==> src/rtl/executor_pkg.sv <==
// Shared constants, decode result payload and FSM state type for the executor_mc execute stage.
package executor_pkg;

  localparam int unsigned DATA_W = 32;
  localparam int unsigned STRB_W = DATA_W / 8;
  localparam int unsigned CAUSE_W = 4;

  // opcode[6:2]
  localparam logic [4:0] OPC_LOAD   = 5'b00000;
  localparam logic [4:0] OPC_OP_IMM = 5'b00100;
  localparam logic [4:0] OPC_AUIPC  = 5'b00101;
  localparam logic [4:0] OPC_STORE  = 5'b01000;
  localparam logic [4:0] OPC_OP     = 5'b01100;
  localparam logic [4:0] OPC_LUI    = 5'b01101;
  localparam logic [4:0] OPC_BRANCH = 5'b11000;
  localparam logic [4:0] OPC_JALR   = 5'b11001;
  localparam logic [4:0] OPC_JAL    = 5'b11011;

  localparam logic [2:0] F3_BEQ  = 3'd0;
  localparam logic [2:0] F3_BNE  = 3'd1;
  localparam logic [2:0] F3_BLT  = 3'd4;
  localparam logic [2:0] F3_BGE  = 3'd5;
  localparam logic [2:0] F3_BLTU = 3'd6;
  localparam logic [2:0] F3_BGEU = 3'd7;

  localparam logic [2:0] F3_B  = 3'd0;
  localparam logic [2:0] F3_H  = 3'd1;
  localparam logic [2:0] F3_W  = 3'd2;
  localparam logic [2:0] F3_BU = 3'd4;
  localparam logic [2:0] F3_HU = 3'd5;

  localparam logic [2:0] F3_ADD  = 3'd0;
  localparam logic [2:0] F3_SLL  = 3'd1;
  localparam logic [2:0] F3_SLT  = 3'd2;
  localparam logic [2:0] F3_SLTU = 3'd3;
  localparam logic [2:0] F3_XOR  = 3'd4;
  localparam logic [2:0] F3_SR   = 3'd5;
  localparam logic [2:0] F3_OR   = 3'd6;
  localparam logic [2:0] F3_AND  = 3'd7;

  localparam logic [CAUSE_W-1:0] CAUSE_INSN_MISALIGN  = 4'd0;
  localparam logic [CAUSE_W-1:0] CAUSE_ILLEGAL        = 4'd2;
  localparam logic [CAUSE_W-1:0] CAUSE_LOAD_MISALIGN  = 4'd4;
  localparam logic [CAUSE_W-1:0] CAUSE_STORE_MISALIGN = 4'd6;

  typedef enum logic [1:0] {
    ST_IDLE,
    ST_MEM_REQ,
    ST_MEM_WAIT,
    ST_RESP
  } state_e;

  typedef struct packed {
    logic [DATA_W-1:0]  result;
    logic [DATA_W-1:0]  pc_next;
    logic               taken;
    logic               exc;
    logic [CAUSE_W-1:0] cause;
    logic               rd_we;
  } exec_res_t;

endpackage

==> src/rtl/executor_mc_lsu_lane.sv <==
// Store lane replication/strobe generation and load byte/halfword extract with sign/zero extension.
module lsu_lane
  import executor_pkg::*;
(
  input  logic [2:0]        st_funct3,
  input  logic [1:0]        st_off,
  input  logic [DATA_W-1:0] st_data,
  input  logic [2:0]        ld_funct3,
  input  logic [1:0]        ld_off,
  input  logic [DATA_W-1:0] ld_word,
  output logic [DATA_W-1:0] wdata_c,
  output logic [STRB_W-1:0] wstrb_c,
  output logic [DATA_W-1:0] ld_data_c
);

  logic [DATA_W-1:0] ld_shift;

  // Strobes shift with the byte offset and fall off the top rather than wrap
  always_comb begin
    wdata_c = st_data;
    wstrb_c = 4'hF;
    case (st_funct3[1:0])
      2'b00: begin
        wdata_c = {4{st_data[7:0]}};
        wstrb_c = 4'(4'b0001 << st_off);
      end
      2'b01: begin
        wdata_c = {2{st_data[15:0]}};
        wstrb_c = 4'(4'b0011 << st_off);
      end
      default: ;
    endcase
  end

  always_comb begin
    ld_shift  = ld_word >> {ld_off, 3'b000};
    ld_data_c = ld_word;
    case (ld_funct3)
      F3_B:    ld_data_c = {{24{ld_shift[7]}}, ld_shift[7:0]};
      F3_H:    ld_data_c = {{16{ld_shift[15]}}, ld_shift[15:0]};
      F3_BU:   ld_data_c = {24'd0, ld_shift[7:0]};
      F3_HU:   ld_data_c = {16'd0, ld_shift[15:0]};
      default: ;
    endcase
  end

endmodule

==> src/rtl/executor_mc.sv <==
// Multi-cycle RV32I execute stage with one memory transaction per load/store.
// Define EXEC_MISALIGN_TRAP_EN to trap misaligned data accesses and jump targets.
module executor_mc
  import executor_pkg::*;
#(
  parameter int unsigned XLEN   = 32,
  parameter int unsigned ADDR_W = 32,
  parameter int unsigned C_EXT  = 1
) (
  input  logic              clk,
  input  logic              rst_n,
  input  logic              in_valid,
  output logic              in_ready,
  input  logic [6:0]        in_opcode,
  input  logic [2:0]        in_funct3,
  input  logic [6:0]        in_funct7,
  input  logic [4:0]        in_rd,
  input  logic [XLEN-1:0]   in_imm,
  input  logic [XLEN-1:0]   in_rs1,
  input  logic [XLEN-1:0]   in_rs2,
  input  logic [XLEN-1:0]   in_pc,
  input  logic              in_c_mode,
  output logic              mem_req_valid,
  input  logic              mem_req_ready,
  output logic [ADDR_W-1:0] mem_addr,
  output logic              mem_we,
  output logic [XLEN-1:0]   mem_wdata,
  output logic [XLEN/8-1:0] mem_wstrb,
  input  logic              mem_rsp_valid,
  input  logic [XLEN-1:0]   mem_rsp_data,
  output logic              out_valid,
  input  logic              out_ready,
  output logic [4:0]        out_rd,
  output logic              out_rd_we,
  output logic [XLEN-1:0]   out_rd_data,
  output logic [XLEN-1:0]   out_pc_next,
  output logic              out_br_taken,
  output logic              out_exc,
  output logic [3:0]        out_exc_cause
);

`ifdef EXEC_MISALIGN_TRAP_EN
  localparam bit TRAP_EN = 1'b1;
`else
  localparam bit TRAP_EN = 1'b0;
`endif

  state_e state_q, state_d;
  exec_res_t ex;
  logic [4:0] opc;
  logic [XLEN-1:0] step, pc_inc, ea, op_b, alu, target;
  logic [4:0] shamt;
  logic br_cond, is_load, is_store, wb, illegal, size_mis, go_mem;
  logic [XLEN-1:0] st_wdata, ld_data;
  logic [XLEN/8-1:0] st_wstrb;
  logic [2:0] ld_funct3_q, ld_funct3_d;
  logic [1:0] ld_off_q, ld_off_d;
  logic [4:0] out_rd_d;
  logic out_rd_we_d, out_br_taken_d, out_exc_d, mem_we_d;
  logic [XLEN-1:0] out_rd_data_d, out_pc_next_d, mem_wdata_d;
  logic [3:0] out_exc_cause_d;
  logic [ADDR_W-1:0] mem_addr_d;
  logic [XLEN/8-1:0] mem_wstrb_d;
  logic unused_funct7;

  assign unused_funct7 = ^{in_funct7[6], in_funct7[4:0]};
  assign opc = in_opcode[6:2];

  lsu_lane u_lsu_lane (
    .st_funct3 (in_funct3),
    .st_off    (ea[1:0]),
    .st_data   (in_rs2),
    .ld_funct3 (ld_funct3_q),
    .ld_off    (ld_off_q),
    .ld_word   (mem_rsp_data),
    .wdata_c   (st_wdata),
    .wstrb_c   (st_wstrb),
    .ld_data_c (ld_data)
  );

  // ALU and branch comparator on the live issue operands
  always_comb begin
    step   = ((C_EXT != 0) && in_c_mode) ? XLEN'(2) : XLEN'(4);
    pc_inc = in_pc + step;
    ea     = in_rs1 + in_imm;
    op_b   = (opc == OPC_OP) ? in_rs2 : in_imm;
    shamt  = op_b[4:0];
    case (in_funct3)
      F3_ADD:  alu = (opc == OPC_OP && in_funct7[5]) ? in_rs1 - op_b : in_rs1 + op_b;
      F3_SLL:  alu = in_rs1 << shamt;
      F3_SLT:  alu = XLEN'($signed(in_rs1) < $signed(op_b));
      F3_SLTU: alu = XLEN'(in_rs1 < op_b);
      F3_XOR:  alu = in_rs1 ^ op_b;
      F3_SR:   alu = in_funct7[5] ? XLEN'($signed(in_rs1) >>> shamt) : in_rs1 >> shamt;
      F3_OR:   alu = in_rs1 | op_b;
      default: alu = in_rs1 & op_b;
    endcase
    case (in_funct3)
      F3_BEQ:  br_cond = (in_rs1 == in_rs2);
      F3_BNE:  br_cond = (in_rs1 != in_rs2);
      F3_BLT:  br_cond = ($signed(in_rs1) < $signed(in_rs2));
      F3_BGE:  br_cond = ($signed(in_rs1) >= $signed(in_rs2));
      F3_BLTU: br_cond = (in_rs1 < in_rs2);
      F3_BGEU: br_cond = (in_rs1 >= in_rs2);
      default: br_cond = 1'b0;
    endcase
  end

  // Opcode decode into the registered result payload
  always_comb begin
    ex         = '0;
    ex.pc_next = pc_inc;
    ex.result  = alu;
    is_load    = 1'b0;
    is_store   = 1'b0;
    wb         = 1'b0;
    illegal    = (in_opcode[1:0] != 2'b11);
    target     = in_pc + in_imm;
    case (opc)
      OPC_LUI:   begin ex.result = in_imm; wb = 1'b1; end
      OPC_AUIPC: begin ex.result = in_pc + in_imm; wb = 1'b1; end
      OPC_JAL:   begin ex.result = pc_inc; wb = 1'b1; ex.taken = 1'b1; end
      OPC_JALR: begin
        ex.result = pc_inc;
        wb        = 1'b1;
        ex.taken  = 1'b1;
        target    = ea & ~XLEN'(1);
        if (in_funct3 != 3'd0) illegal = 1'b1;
      end
      OPC_BRANCH: begin
        ex.taken = br_cond;
        if (in_funct3 == 3'd2 || in_funct3 == 3'd3) illegal = 1'b1;
      end
      OPC_LOAD: begin
        is_load = 1'b1;
        wb      = 1'b1;
        if (!(in_funct3 inside {F3_B, F3_H, F3_W, F3_BU, F3_HU})) illegal = 1'b1;
      end
      OPC_STORE: begin
        is_store = 1'b1;
        if (in_funct3[2] || in_funct3[1:0] == 2'b11) illegal = 1'b1;
      end
      OPC_OP_IMM, OPC_OP: wb = 1'b1;
      default: illegal = 1'b1;
    endcase
    size_mis = (in_funct3[1:0] == 2'b01 && ea[0]) || (in_funct3[1:0] == 2'b10 && ea[1:0] != 2'b00);
    if (illegal) begin
      ex.exc   = 1'b1;
      ex.cause = CAUSE_ILLEGAL;
      ex.taken = 1'b0;
    end else if (TRAP_EN && (is_load || is_store) && size_mis) begin
      ex.exc   = 1'b1;
      ex.cause = is_load ? CAUSE_LOAD_MISALIGN : CAUSE_STORE_MISALIGN;
    end else if (TRAP_EN && (C_EXT == 0) && ex.taken && target[1]) begin
      ex.exc   = 1'b1;
      ex.cause = CAUSE_INSN_MISALIGN;
    end
    if (ex.taken) ex.pc_next = target;
    ex.rd_we = wb && (in_rd != 5'd0) && !ex.exc;
    go_mem   = (is_load || is_store) && !ex.exc;
  end

  // Next-state and next-output logic
  always_comb begin
    state_d         = state_q;
    out_rd_d        = out_rd;
    out_rd_we_d     = out_rd_we;
    out_rd_data_d   = out_rd_data;
    out_pc_next_d   = out_pc_next;
    out_br_taken_d  = out_br_taken;
    out_exc_d       = out_exc;
    out_exc_cause_d = out_exc_cause;
    mem_addr_d      = mem_addr;
    mem_we_d        = mem_we;
    mem_wdata_d     = mem_wdata;
    mem_wstrb_d     = mem_wstrb;
    ld_funct3_d     = ld_funct3_q;
    ld_off_d        = ld_off_q;
    case (state_q)
      ST_IDLE: begin
        if (in_valid) begin
          out_rd_d        = in_rd;
          out_rd_we_d     = ex.rd_we;
          out_rd_data_d   = ex.result;
          out_pc_next_d   = ex.pc_next;
          out_br_taken_d  = ex.taken;
          out_exc_d       = ex.exc;
          out_exc_cause_d = ex.cause;
          mem_addr_d      = ea[ADDR_W-1:0];
          mem_we_d        = is_store;
          mem_wdata_d     = st_wdata;
          mem_wstrb_d     = st_wstrb;
          ld_funct3_d     = in_funct3;
          ld_off_d        = ea[1:0];
          state_d         = go_mem ? ST_MEM_REQ : ST_RESP;
        end
      end
      ST_MEM_REQ: if (mem_req_ready) state_d = ST_MEM_WAIT;
      ST_MEM_WAIT: begin
        if (mem_rsp_valid) begin
          state_d = ST_RESP;
          if (!mem_we) out_rd_data_d = ld_data;
        end
      end
      ST_RESP: if (out_ready) state_d = ST_IDLE;
      default: state_d = ST_IDLE;
    endcase
  end

  always_ff @(posedge clk or negedge rst_n) begin
    if (!rst_n) begin
      state_q       <= ST_IDLE;
      in_ready      <= 1'b1;
      out_valid     <= 1'b0;
      mem_req_valid <= 1'b0;
      out_rd        <= '0;
      out_rd_we     <= 1'b0;
      out_rd_data   <= '0;
      out_pc_next   <= '0;
      out_br_taken  <= 1'b0;
      out_exc       <= 1'b0;
      out_exc_cause <= '0;
      mem_addr      <= '0;
      mem_we        <= 1'b0;
      mem_wdata     <= '0;
      mem_wstrb     <= '0;
      ld_funct3_q   <= '0;
      ld_off_q      <= '0;
    end else begin
      state_q       <= state_d;
      in_ready      <= (state_d == ST_IDLE);
      out_valid     <= (state_d == ST_RESP);
      mem_req_valid <= (state_d == ST_MEM_REQ);
      out_rd        <= out_rd_d;
      out_rd_we     <= out_rd_we_d;
      out_rd_data   <= out_rd_data_d;
      out_pc_next   <= out_pc_next_d;
      out_br_taken  <= out_br_taken_d;
      out_exc       <= out_exc_d;
      out_exc_cause <= out_exc_cause_d;
      mem_addr      <= mem_addr_d;
      mem_we        <= mem_we_d;
      mem_wdata     <= mem_wdata_d;
      mem_wstrb     <= mem_wstrb_d;
      ld_funct3_q   <= ld_funct3_d;
      ld_off_q      <= ld_off_d;
    end
  end

endmodule

==> config.mk <==
export PLATFORM = ihp-sg13g2
export DESIGN_NAME = executor_mc
export DESIGN_NICKNAME = d
export VERILOG_FILES = /design/src/rtl/executor_pkg.sv /design/src/rtl/executor_mc_lsu_lane.sv /design/src/rtl/executor_mc.sv
export SDC_FILE = /design/constraint.sdc
export NUM_CORES = 1
export LEC_CHECK = 0
export ABC_AREA = 1
export BUFFER_PORTS_ARGS = -buffer_cell sg13g2_buf_2
export CAP_MARGIN = 20
export CORE_MARGIN = 35
export CORE_UTILIZATION = 25
export DETAILED_ROUTE_END_ITERATION = 6
export GPL_ROUTABILITY_DRIVEN = 0
export PLACE_DENSITY = 0.4
export SYNTH_ARGS = -nofsm -noshare
export SYNTH_HDL_FRONTEND = slang
export SYNTH_SLANG_ARGS = --single-unit
==> constraint.sdc <==
create_clock -name clk -period 4.97 [get_ports clk]
set_input_delay 0.497 -clock clk [delete_from_list [all_inputs] [get_ports clk]]
set_output_delay 0.497 -clock clk [all_outputs]
set_load 0.02 [all_outputs]
==> results of run 1 <==
[worst paths after layout]
kind	from	endpoint	depth (start not counted)
setup / recovery	in_opcode[5]	out_rd_data[29]	41
hold / removal	out_pc_next[24]	out_pc_next[24]	2
setup reg to reg	state_q[1]	mem_wdata[11]	11
hold reg to reg	out_pc_next[24]	out_pc_next[24]	2
max in group asynchronous	rst_n	out_pc_next[12]	5
min in group asynchronous	rst_n	out_rd_data[0]	1
[stage by stage]
step | power, W | util (%) | hold WS (ns) | std cells | setup slack (ns)
global placement | 0.00555 | 26.8 | 0.278 | 3810 | 0.522
floorplan | 0.00428 | - | 0.276 | 3481 | 1.50
detailed placement | 0.00553 | 26.8 | 0.280 | 3810 | 0.535
CTS | 0.00755 | 28.4 | 0.287 | 3870 | 0.920
finish | 0.00750 | 28.4 | 0.284 | 3871 | 0.863
global route | 0.00793 | 28.4 | 0.298 | 3870 | 0.434
[cell families after synthesis]
logic type / Yosys count / share of synthesized area [%]
buffers and inverters: 737 / 15.5
AND/OR/NAND/NOR: 1647 / 37.2
AO/OA/AOI/OAI: 852 / 22.9
multiplexers: 40 / 2.02
XOR/XNOR: 53 / 2.14
other: 1 / 0.0202
flip-flops: 149 / 20.3
[cell type report]
cell class | instances | area, um^2
clock buffers | 49 | 2220
diodes | 1 | 5.44
flip-flops and latches | 149 | 7300
fillers | 10300 | 101000
clock inverters | 11 | 59.9
multi-input cells | 2592 | 23100
tie cells | 3 | 21.8
repair buffers | 558 | 4650
inverters | 508 | 2930
[layer usage]
layer / wire length, um / share of wire [%]
Metal5: 497 / 0.32
Metal4: 5290 / 3.4
Metal3: 76900 / 50
Metal2: 71600 / 46
[flip-flops by register name, summed over array words and instances, names as in the netlist]
signal	flops
state_q	2
out_pc_next	32
in_ready	1
out_br_taken	1
out_rd_data	32
mem_req_valid	1
out_rd_we	1
mem_wstrb	4
mem_we	1
out_valid	1
mem_addr	32
out_exc	1
mem_wdata	32
ld_funct3_q	3
out_rd	5
[power by group]
part	total (W)	switching (W)	internal, W
clock	0.00199	0.000547	0.00143
combinational	0.00294	0.00199	0.000947
sequential	0.00258	0.000196	0.00238
[cells in the mapped netlist (8+ instances only)]
cell / instances
nor3_1: 42
nand2b_1: 79
nor4_1: 18
nor2b_1: 45
dfrbpq_1: 149
nand4_1: 48
nand3_1: 178
nor2_2: 31
nand2_2: 67
xor2_1: 16
a22oi_1: 92
and2_1: 14
mux2_1: 40
inv_2: 55
buf_16: 8
nand2_1: 685
a221oi_1: 35
xnor2_1: 37
o21ai_1: 323
inv_1: 446
buf_1: 173
buf_8: 37
a21o_1: 27
nor2_1: 413
a21oi_1: 368
[tightest hold or removal path: stages (launching register included)]
cell,delay (ns)
dfrbpq_1,0.17
inv_1,0.03
a21oi_1,0.05
==> results.toml, run 1 <==
[run_status]
status = "finished with violations"
violations = "fanout limit"

[critical_path]
cp-start-kind = "primary input"
cpMaxStageDelayCell = "a21oi_1"
crit_arrival_ns = 4.29
cp_common_cell = "nand2_1"
crit_fanout = 8
rrSetupSlack_ns = 2.77
critical_path_class = "in2reg"
cp.required_ns = 5.15
max_stage_delay_ns = 0.29
critPathBufInv = 6
cp-end-kind = "flop"
critPathTopFamily = "simple AND/OR/NAND/NOR gates"

[clocking]
cts.path.max_buffers = 3
cts_resized = 0
cts_tree = "done"
postCtsSetupRepairBufs = 0
clock_sinks = 149
cts_hold_buffers = 0
numCtsBuffers = 49
worstSkewPairLatency_ns = 0.31
h-tree-depth = 5
cts-root-buf = "buf_16"
path_clk_slew_ns = 0.02

[synthesis]
synth.avg_cell_area_um2 = 10.3
ys_ff_latch = 149
yosysTopAreaCell = "dfrbpq_1"
synth_warnings = 1
synth_area_um2 = 36000
yosysUniqueCellTypes = 43
synth_ff_type = "dfrbpq_1"
synthesis.instances = 3479
synth_top_area_share_pct = 20.3
yosysSeqAreaShare_pct = 20.3
synthTopCellsByArea = "dfrbpq_1 20%, nand2_1 14%, a21oi_1 9.3%"

[global_routing]
grtUsagemetal4_pct = 0.159
grt.overflow.total = 0
grt_busiest_layer = "Metal2"
grt_max_degree = 17
grt_pass1_wl_um = 211000
antenna_found_initial = 1
grt_util_metal2_pct = 20.8
first_global_vias = 25200
metal3_usage_pct = 17.4
gr-usage-all-layers_pct = 9.54

[drt]
routed_wirelength_um = 154000
viasPerCell = 6.34
drt-pass1-iter-count = 5
drt-initial-drc-count = 1389
ant_nets = 0
num_vias = 24500
routedWlPerCell_um = 39.9
drcViolationCount = 0

[sta]
drv_slew = 0
rsz0062_at_grt = "no"
worstMarginPinSlew_ns = 0.597
drv_fanout = 1
post-route-period-util_pct = 82.6
setup_tns_ns = 0
finClkSkew_ns = 0.00883
setup_viol = 0
final_hold_viol_count = 0
fmax_ghz = 0.243
relSlewSlack_pct = 76.2
fin_crit_ns = 4.11

[place]
port_buffers = 327
dpl_cell_area_um2 = 38000
hpwl_um = 135000

[job]
cap_violations = 0

[layout]
final_common_cell = "nand2_1"
syn_to_final_growth_pct = 12.0
layout_common_cells = "685 x nand2_1, 457 x inv_1, 413 x nor2_1, 368 x a21oi_1, 331 x buf_2"
fin_area_um2 = 40300
final_nets = 4050
drive_above_1_share_pct = 14.4

[die]
tapCellCount = 0
ioPinCount = 337
die_h_um = 449
rows = 99
core_area_um2 = 142000
start_util_pct = 25.4
die-area_um2 = 202000
die_width_um = 449

[power_and_ir_drop]
ir_drop_v = 0.00281
p_per_area_nw_per_um2 = 186
leakagePower_nw = 6430

[hold_path]
hp-class = "reg2reg"
No activity file was read; power rests on OpenSTA's default activity.
==> run 2, diff against run 1 <==
Settings changed: ABC_AREA 1 to 0.
Clock period 4.97 ns to 4.1 ns, I/O delays scaled along.
==> run 2 against run 1 <==
Utilization is 0.17 points lower. Largest power group unchanged. Via count up 6.4%. Cell count shrank 0.72%. The flow still finishes with violations (fanout limit). Critical endpoint is now out_rd_data[0]. Design area grew 11%. Register-to-register slack got worse by 0.90 ns.
==> results.toml, run 2 <==
[die]
die-area_um2 = 221000
start_util_pct = 25.2
core_area_um2 = 159000
rows = 105
die_h_um = 470
ioPinCount = 337
tapCellCount = 0
die_width_um = 470

[synthesis]
synth.most_common_cell = "nor2_1"
synth_compound_area_share_pct = 25.2
synth_top_area_share_pct = 18.2
synth_area_um2 = 40000
synth_warnings = 1
yosys.area_share.simple_pct = 26.5
yosysUniqueCellTypes = 40
yosysSeqAreaShare_pct = 18.2
synth_comb_area_leader = "simple AND/OR/NAND/NOR gates"
synth_mux_area_share_pct = 9.61
synthTopCellsByArea = "dfrbpq_1 18%, o21ai_1 9.1%, mux2_1 8.8%"
yosysTopAreaCell = "dfrbpq_1"
synth_common_cells = "433 x nor2_1, 401 x o21ai_1, 352 x nand2_1, 334 x a21oi_1, 324 x buf_1"
synth-xor-area-share_pct = 8.64
synth.avg_cell_area_um2 = 11.6
ys_ff_latch = 149
synthesis.instances = 3441
synth_ff_type = "dfrbpq_1"

[hold_path]
hold_end = "out_pc_next[8]"
hp-class = "reg2reg"
min_path_cells = 2
min_from = "out_pc_next[8]"

[sta]
post-route-period-util_pct = 94.7
fin_crit_ns = 3.88
drv_fanout = 1
drv_slew = 0
rsz0062_at_grt = "no"
relSlewSlack_pct = 68.4
finClkSkew_ns = 0.0433
worstMarginPinSlew_ns = 0.793
setup_viol = 0
fmax_ghz = 0.258
final_hold_viol_count = 0

[clocking]
cts-root-buf = "buf_16"
cts.path.max_buffers = 3
cts_tree = "done"
worstSkewPairLatency_ns = 0.33
clock_sinks = 149
numCtsBuffers = 49
h-tree-depth = 5
path_clk_slew_ns = 0.02

[run_status]
status = "finished with violations"
violations = "fanout limit"

[drt]
drcViolationCount = 0
drt-initial-drc-count = 1683
num_vias = 26100
viasPerCell = 6.79
routedWlPerCell_um = 44.6
drt-pass1-iter-count = 5
routed_wirelength_um = 171000
ant_nets = 0

[critical_path]
rrSetupSlack_ns = 1.87
r2r-end = "out_rd_data[28]"
crit_fanout = 8
cp-start-kind = "primary input"
rr_worst_depth = 11
reg2reg_from = "mem_addr[0]"
crit_arrival_ns = 4.06
cp.required_ns = 4.28
critical_path_class = "in2reg"
cp-end-kind = "flop"

[global_routing]
antenna_found_initial = 4
grt_pass1_wl_um = 233000
grt.overflow.total = 0
grt_util_metal2_pct = 22.0
metal3_usage_pct = 16.6
first_global_vias = 26000
gr-usage-all-layers_pct = 9.66
grt_busiest_layer = "Metal2"
grtUsagemetal4_pct = 0.508
grt_max_degree = 17

[power_and_ir_drop]
ir_drop_v = 0.00378
p_per_area_nw_per_um2 = 211
leakagePower_nw = 7250

[place]
placedCellCount = 3782
port_buffers = 327
hpwl_um = 150000

[layout]
syn_to_final_growth_pct = 12.0
layout_common_cells = "433 x nor2_1, 428 x buf_1, 401 x o21ai_1, 353 x buf_2, 352 x nand2_1"
drive_above_1_share_pct = 11.5
fillers = 11400
antennaDiodeCount = 0
final_nets = 4023
finalNonFillerCells = 3843
fin_util_pct = 28.2
final_common_cell = "nor2_1"

[job]
cap_violations = 0
## run 2: changes by cell type in the layout (fill, tap and decap cells not counted), moves of 58 or more
| cell | previous run | this run |
|---|---|---|
| buf_1 | 227 | 428 |
| inv_1 | 457 | 131 |
| nand2_1 | 685 | 352 |
| mux2_1 | 40 | 194 |
| xnor2_1 | 37 | 178 |
| nor3_1 | 42 | 100 |
| a221oi_1 | 35 | 115 |
| nand3_1 | 178 | 76 |
| nand2_2 | 67 | 0 |
| o21ai_1 | 323 | 401 |
## run 2: worst max-delay path by stage
stage / start / depth (start not counted) / endpoint / slack [ns]
floorplan: in_pc[1] / 25 / out_rd_data[31] / 0.96
global placement: in_opcode[6] / 24 / out_rd_data[0] / -0.05
detailed placement: in_opcode[6] / 25 / out_rd_data[0] / -0.22
CTS: in_opcode[6] / 25 / out_rd_data[0] / 0.13
global route: in_opcode[6] / 25 / out_rd_data[0] / 0.06
finish: in_opcode[6] / 25 / out_rd_data[0] / 0.22
## run 2: power by group
part | total, W | internal (W) | switching (W)
Combinational | 0.00387 | 0.00140 | 0.00248
Clock | 0.00240 | 0.00174 | 0.000658
Sequential | 0.00318 | 0.00292 | 0.000257
## run 2: routing by layer
layer   wire (um)  vias up
Metal1          -    12800
Metal2      83000    12600
Metal3      80400      776
Metal4       7450       12
Metal5        416        -
## run 2: final cells by class
class | instances | area [um^2] | share of cell area (%)
clock buffers | 49 | 2220 | 4.96
clock inverters | 11 | 59.9 | 0.134
inverters | 124 | 682 | 1.52
multi-input cells | 2713 | 28000 | 62.4
flip-flops and latches | 149 | 7300 | 16.3
tie cells | 3 | 21.8 | 0.0486
repair buffers | 794 | 6540 | 14.6
## run 2: critical path: stages
cell and delay, ns:
buf_2 0.11, nor2_2 0.08, and4_2 0.24, buf_8 0.12, buf_8 0.08, buf_4 0.08
buf_2 0.13, buf_8 0.10, mux2_1 0.23, xnor2_1 0.18, nor2_1 0.11, nand4_1 0.07
nand4_1 0.29, nand4_1 0.12, nand4_1 0.30, buf_1 0.16, nor4_2 0.19, nor4_1 0.11
nor3_2 0.13, nor2_1 0.08, nor4_2 0.22, buf_2 0.13, o21ai_1 0.11, a221oi_1 0.16
a21o_1 0.10
## run 2: what timing repair did
| item | 4_1_cts | 5_1_grt |
|---|---|---|
| resized for setup | 0 | 2 |
| hold buffers | 0 | 0 |
| setup endpoints to repair | 0 | 1 |
| setup buffers | 0 | 1 |
## run 2: cell families (layout without fill, tap and decap cells)
family / count (synthesis) / after routing
buffers and inverters: 578 / 978
and+or+nand+nor: 1272 / 1272
xor gates and xnor gates: 238 / 238
other: 1 / 3
DFF: 149 / 149
muxes: 203 / 203
AOI/OAI and AO/OA: 1000 / 1000
## run 2: stage by stage
step / TNS (ns) / worst slack [ns] / hold WS [ns] / area, um^2 / power [W]
after floorplan: 0 / 0.962 / 0.273 / 40000 / 0.00544
after global routing: 0 / 0.0614 / 0.0832 / 44800 / 0.0100
after global placement: -0.0454 / -0.0454 / 0.273 / 42500 / 0.00709
after CTS: 0 / 0.128 / 0.189 / 44800 / 0.00952
after detailed placement: -0.290 / -0.220 / 0.275 / 42500 / 0.00709
final: 0 / 0.218 / 0.277 / 44800 / 0.00946
==> run 3, diff against run 2 <==
Settings changed: CORE_UTILIZATION 25 to 45, PLACE_DENSITY 0.4 to 0.64.
==> run 3 against run 2 <==
The flow still finishes with violations (fanout limit). First-iteration DRC count grew 38%. Die area shrank 39%. Non-clock buffer count shrank 75. Critical path depth shrank 1. Maximum frequency grew 3.9%. Largest cell class unchanged. Largest power group unchanged.
==> results.toml, run 3 (same netlist as run 2, synthesis figures left out) <==
[sta]
relSlewSlack_pct = 72.2
drv_fanout = 1
setup_tns_ns = 0
fin_crit_ns = 3.74
final_hold_viol_count = 0
fmax_ghz = 0.268
drv_slew = 0
setup_viol = 0
rsz0062_at_grt = "no"
holdWs_ns = 0.276
finClkSkew_ns = 0.0184
worstMarginPinSlew_ns = 0.698
post-route-period-util_pct = 91.1

[run_status]
violations = "fanout limit"
status = "finished with violations"

[clocking]
path_clk_slew_ns = 0.02
cts-root-buf = "buf_16"
worstSkewPairLatency_ns = 0.30
postCtsSetupRepairBufs = 0
h-tree-depth = 5
cts.path.max_buffers = 3
cts_tree = "done"
clock_sinks = 149
cts_hold_buffers = 0
numCtsBuffers = 49
cts_resized = 0

[die]
core_area_um2 = 87900
start_util_pct = 45.5
die_h_um = 368
die_width_um = 368
tapCellCount = 0
die-area_um2 = 136000
rows = 78
ioPinCount = 337

[layout]
finalNonFillerCells = 3768
final_common_cell = "nor2_1"
drive_above_1_share_pct = 11.2
fillers = 5495
fin_area_um2 = 44100
layout_common_cells = "433 x nor2_1, 401 x o21ai_1, 374 x buf_1, 352 x nand2_1, 343 x buf_2"
antennaDiodeCount = 0
syn_to_final_growth_pct = 10.3
final_nets = 3948

[power_and_ir_drop]
ir_drop_v = 0.00380
p_per_area_nw_per_um2 = 210
leakagePower_nw = 2930

[critical_path]
cp-end-kind = "flop"
max_stage_delay_ns = 0.33
cp-start-kind = "primary input"
critical_path_class = "in2reg"
cp_common_cell = "buf_1"
cpMaxStageDelayCell = "a221oi_1"
crit_arrival_ns = 3.90
cp.required_ns = 4.26
crit_fanout = 8
crit_chain = "buf_2 -> nor2_2 -> and4_2 -> buf_8 -> buf_1 -> buf_8 -> mux2_1 -> buf_1 -> a22oi_1 -> nor4_1 -> o21ai_1 -> nand4_1 -> buf_1 -> a221oi_1 -> a21o_1 -> nand2_1 -> a21oi_1 -> nor4_1 -> o21ai_1 -> and4_1 -> a21oi_1 -> o21ai_1 -> buf_1 -> a221oi_1"

[drt]
routed_wirelength_um = 142000
num_vias = 26800
drt-initial-drc-count = 2327
drt-pass1-iter-count = 5
routedWlPerCell_um = 37.7
ant_nets = 0
viasPerCell = 7.12
drcViolationCount = 0

[global_routing]
grt_max_degree = 17
grt_busiest_layer = "Metal2"
grt.overflow.total = 0
grtUsagemetal4_pct = 0.623
first_global_vias = 25100
grt_util_metal2_pct = 29.7
metal3_usage_pct = 22.1
antenna_found_initial = 0
grt_pass1_wl_um = 198000
gr-usage-all-layers_pct = 13.0

[place]
port_buffers = 327
placedCellCount = 3708
dpl_cell_area_um2 = 41900
hpwl_um = 122000

[job]
cap_violations = 0

[hold_path]
hp-class = "reg2reg"
## run 3: path summary, 6_finish.rpt
| check | depth (start not counted) | slack [ns] | start | to |
|---|---|---|---|---|
| setup / recovery | 24 | 0.36 | in_opcode[6] | out_rd_data[30] |
| hold / removal | 2 | 0.28 | out_pc_next[26] | out_pc_next[26] |
| setup reg to reg | 10 | 1.99 | state_q[1] | mem_wdata[2] |
| hold reg to reg | 2 | 0.28 | out_pc_next[26] | out_pc_next[26] |
| max in group asynchronous | 5 | 2.66 | rst_n | ld_funct3_q[0] |
| min in group asynchronous | 1 | 0.38 | rst_n | out_pc_next[3] |
## run 3: per-layer routing
metal	share of wire, %	wire length (um)	up-vias
Metal4	8.3	11800	63
Metal3	47	66400	1464
Metal1	-	-	12600
Metal2	44	62800	12700
Metal5	0.71	1010	-
## run 3: layout make-up
class	count	area [um^2]	area share (%)
Multi-Input combinational cell	2713	28000	63.4
Sequential cell	149	7300	16.5
Timing Repair Buffer	719	5870	13.3
Clock buffer	49	2220	5.04
Inverter	124	682	1.55
Clock inverter	11	59.9	0.136
Tie cell	3	21.8	0.0493
## run 3: through the flow
| step | total power, W | setup WS, ns | util, % |
|---|---|---|---|
| after detailed placement | 0.00687 | 0.181 | 47.6 |
| after floorplan | 0.00544 | 0.962 | - |
| final | 0.00928 | 0.364 | 50.2 |
| after global routing | 0.00974 | 0.256 | 50.2 |
| after CTS | 0.00926 | 0.563 | 50.2 |
| after global placement | 0.00684 | 0.190 | 47.6 |
## run 3: worst max-delay path, delay by kind of cell
family,cells,cell delay (ns)
AOI/OAI and AO/OA,9,1.40
and+or+nand+nor,7,1.04
buffers and inverters,7,0.87
muxes,1,0.17
## run 3: power by group
| part | total (W) | internal [W] | switching (W) |
|---|---|---|---|
| clock network | 0.00237 | 0.00174 | 0.000634 |
| logic | 0.00375 | 0.00137 | 0.00238 |
| registers | 0.00315 | 0.00292 | 0.000234 |
| total | 0.00928 | 0.00603 | 0.00325 |
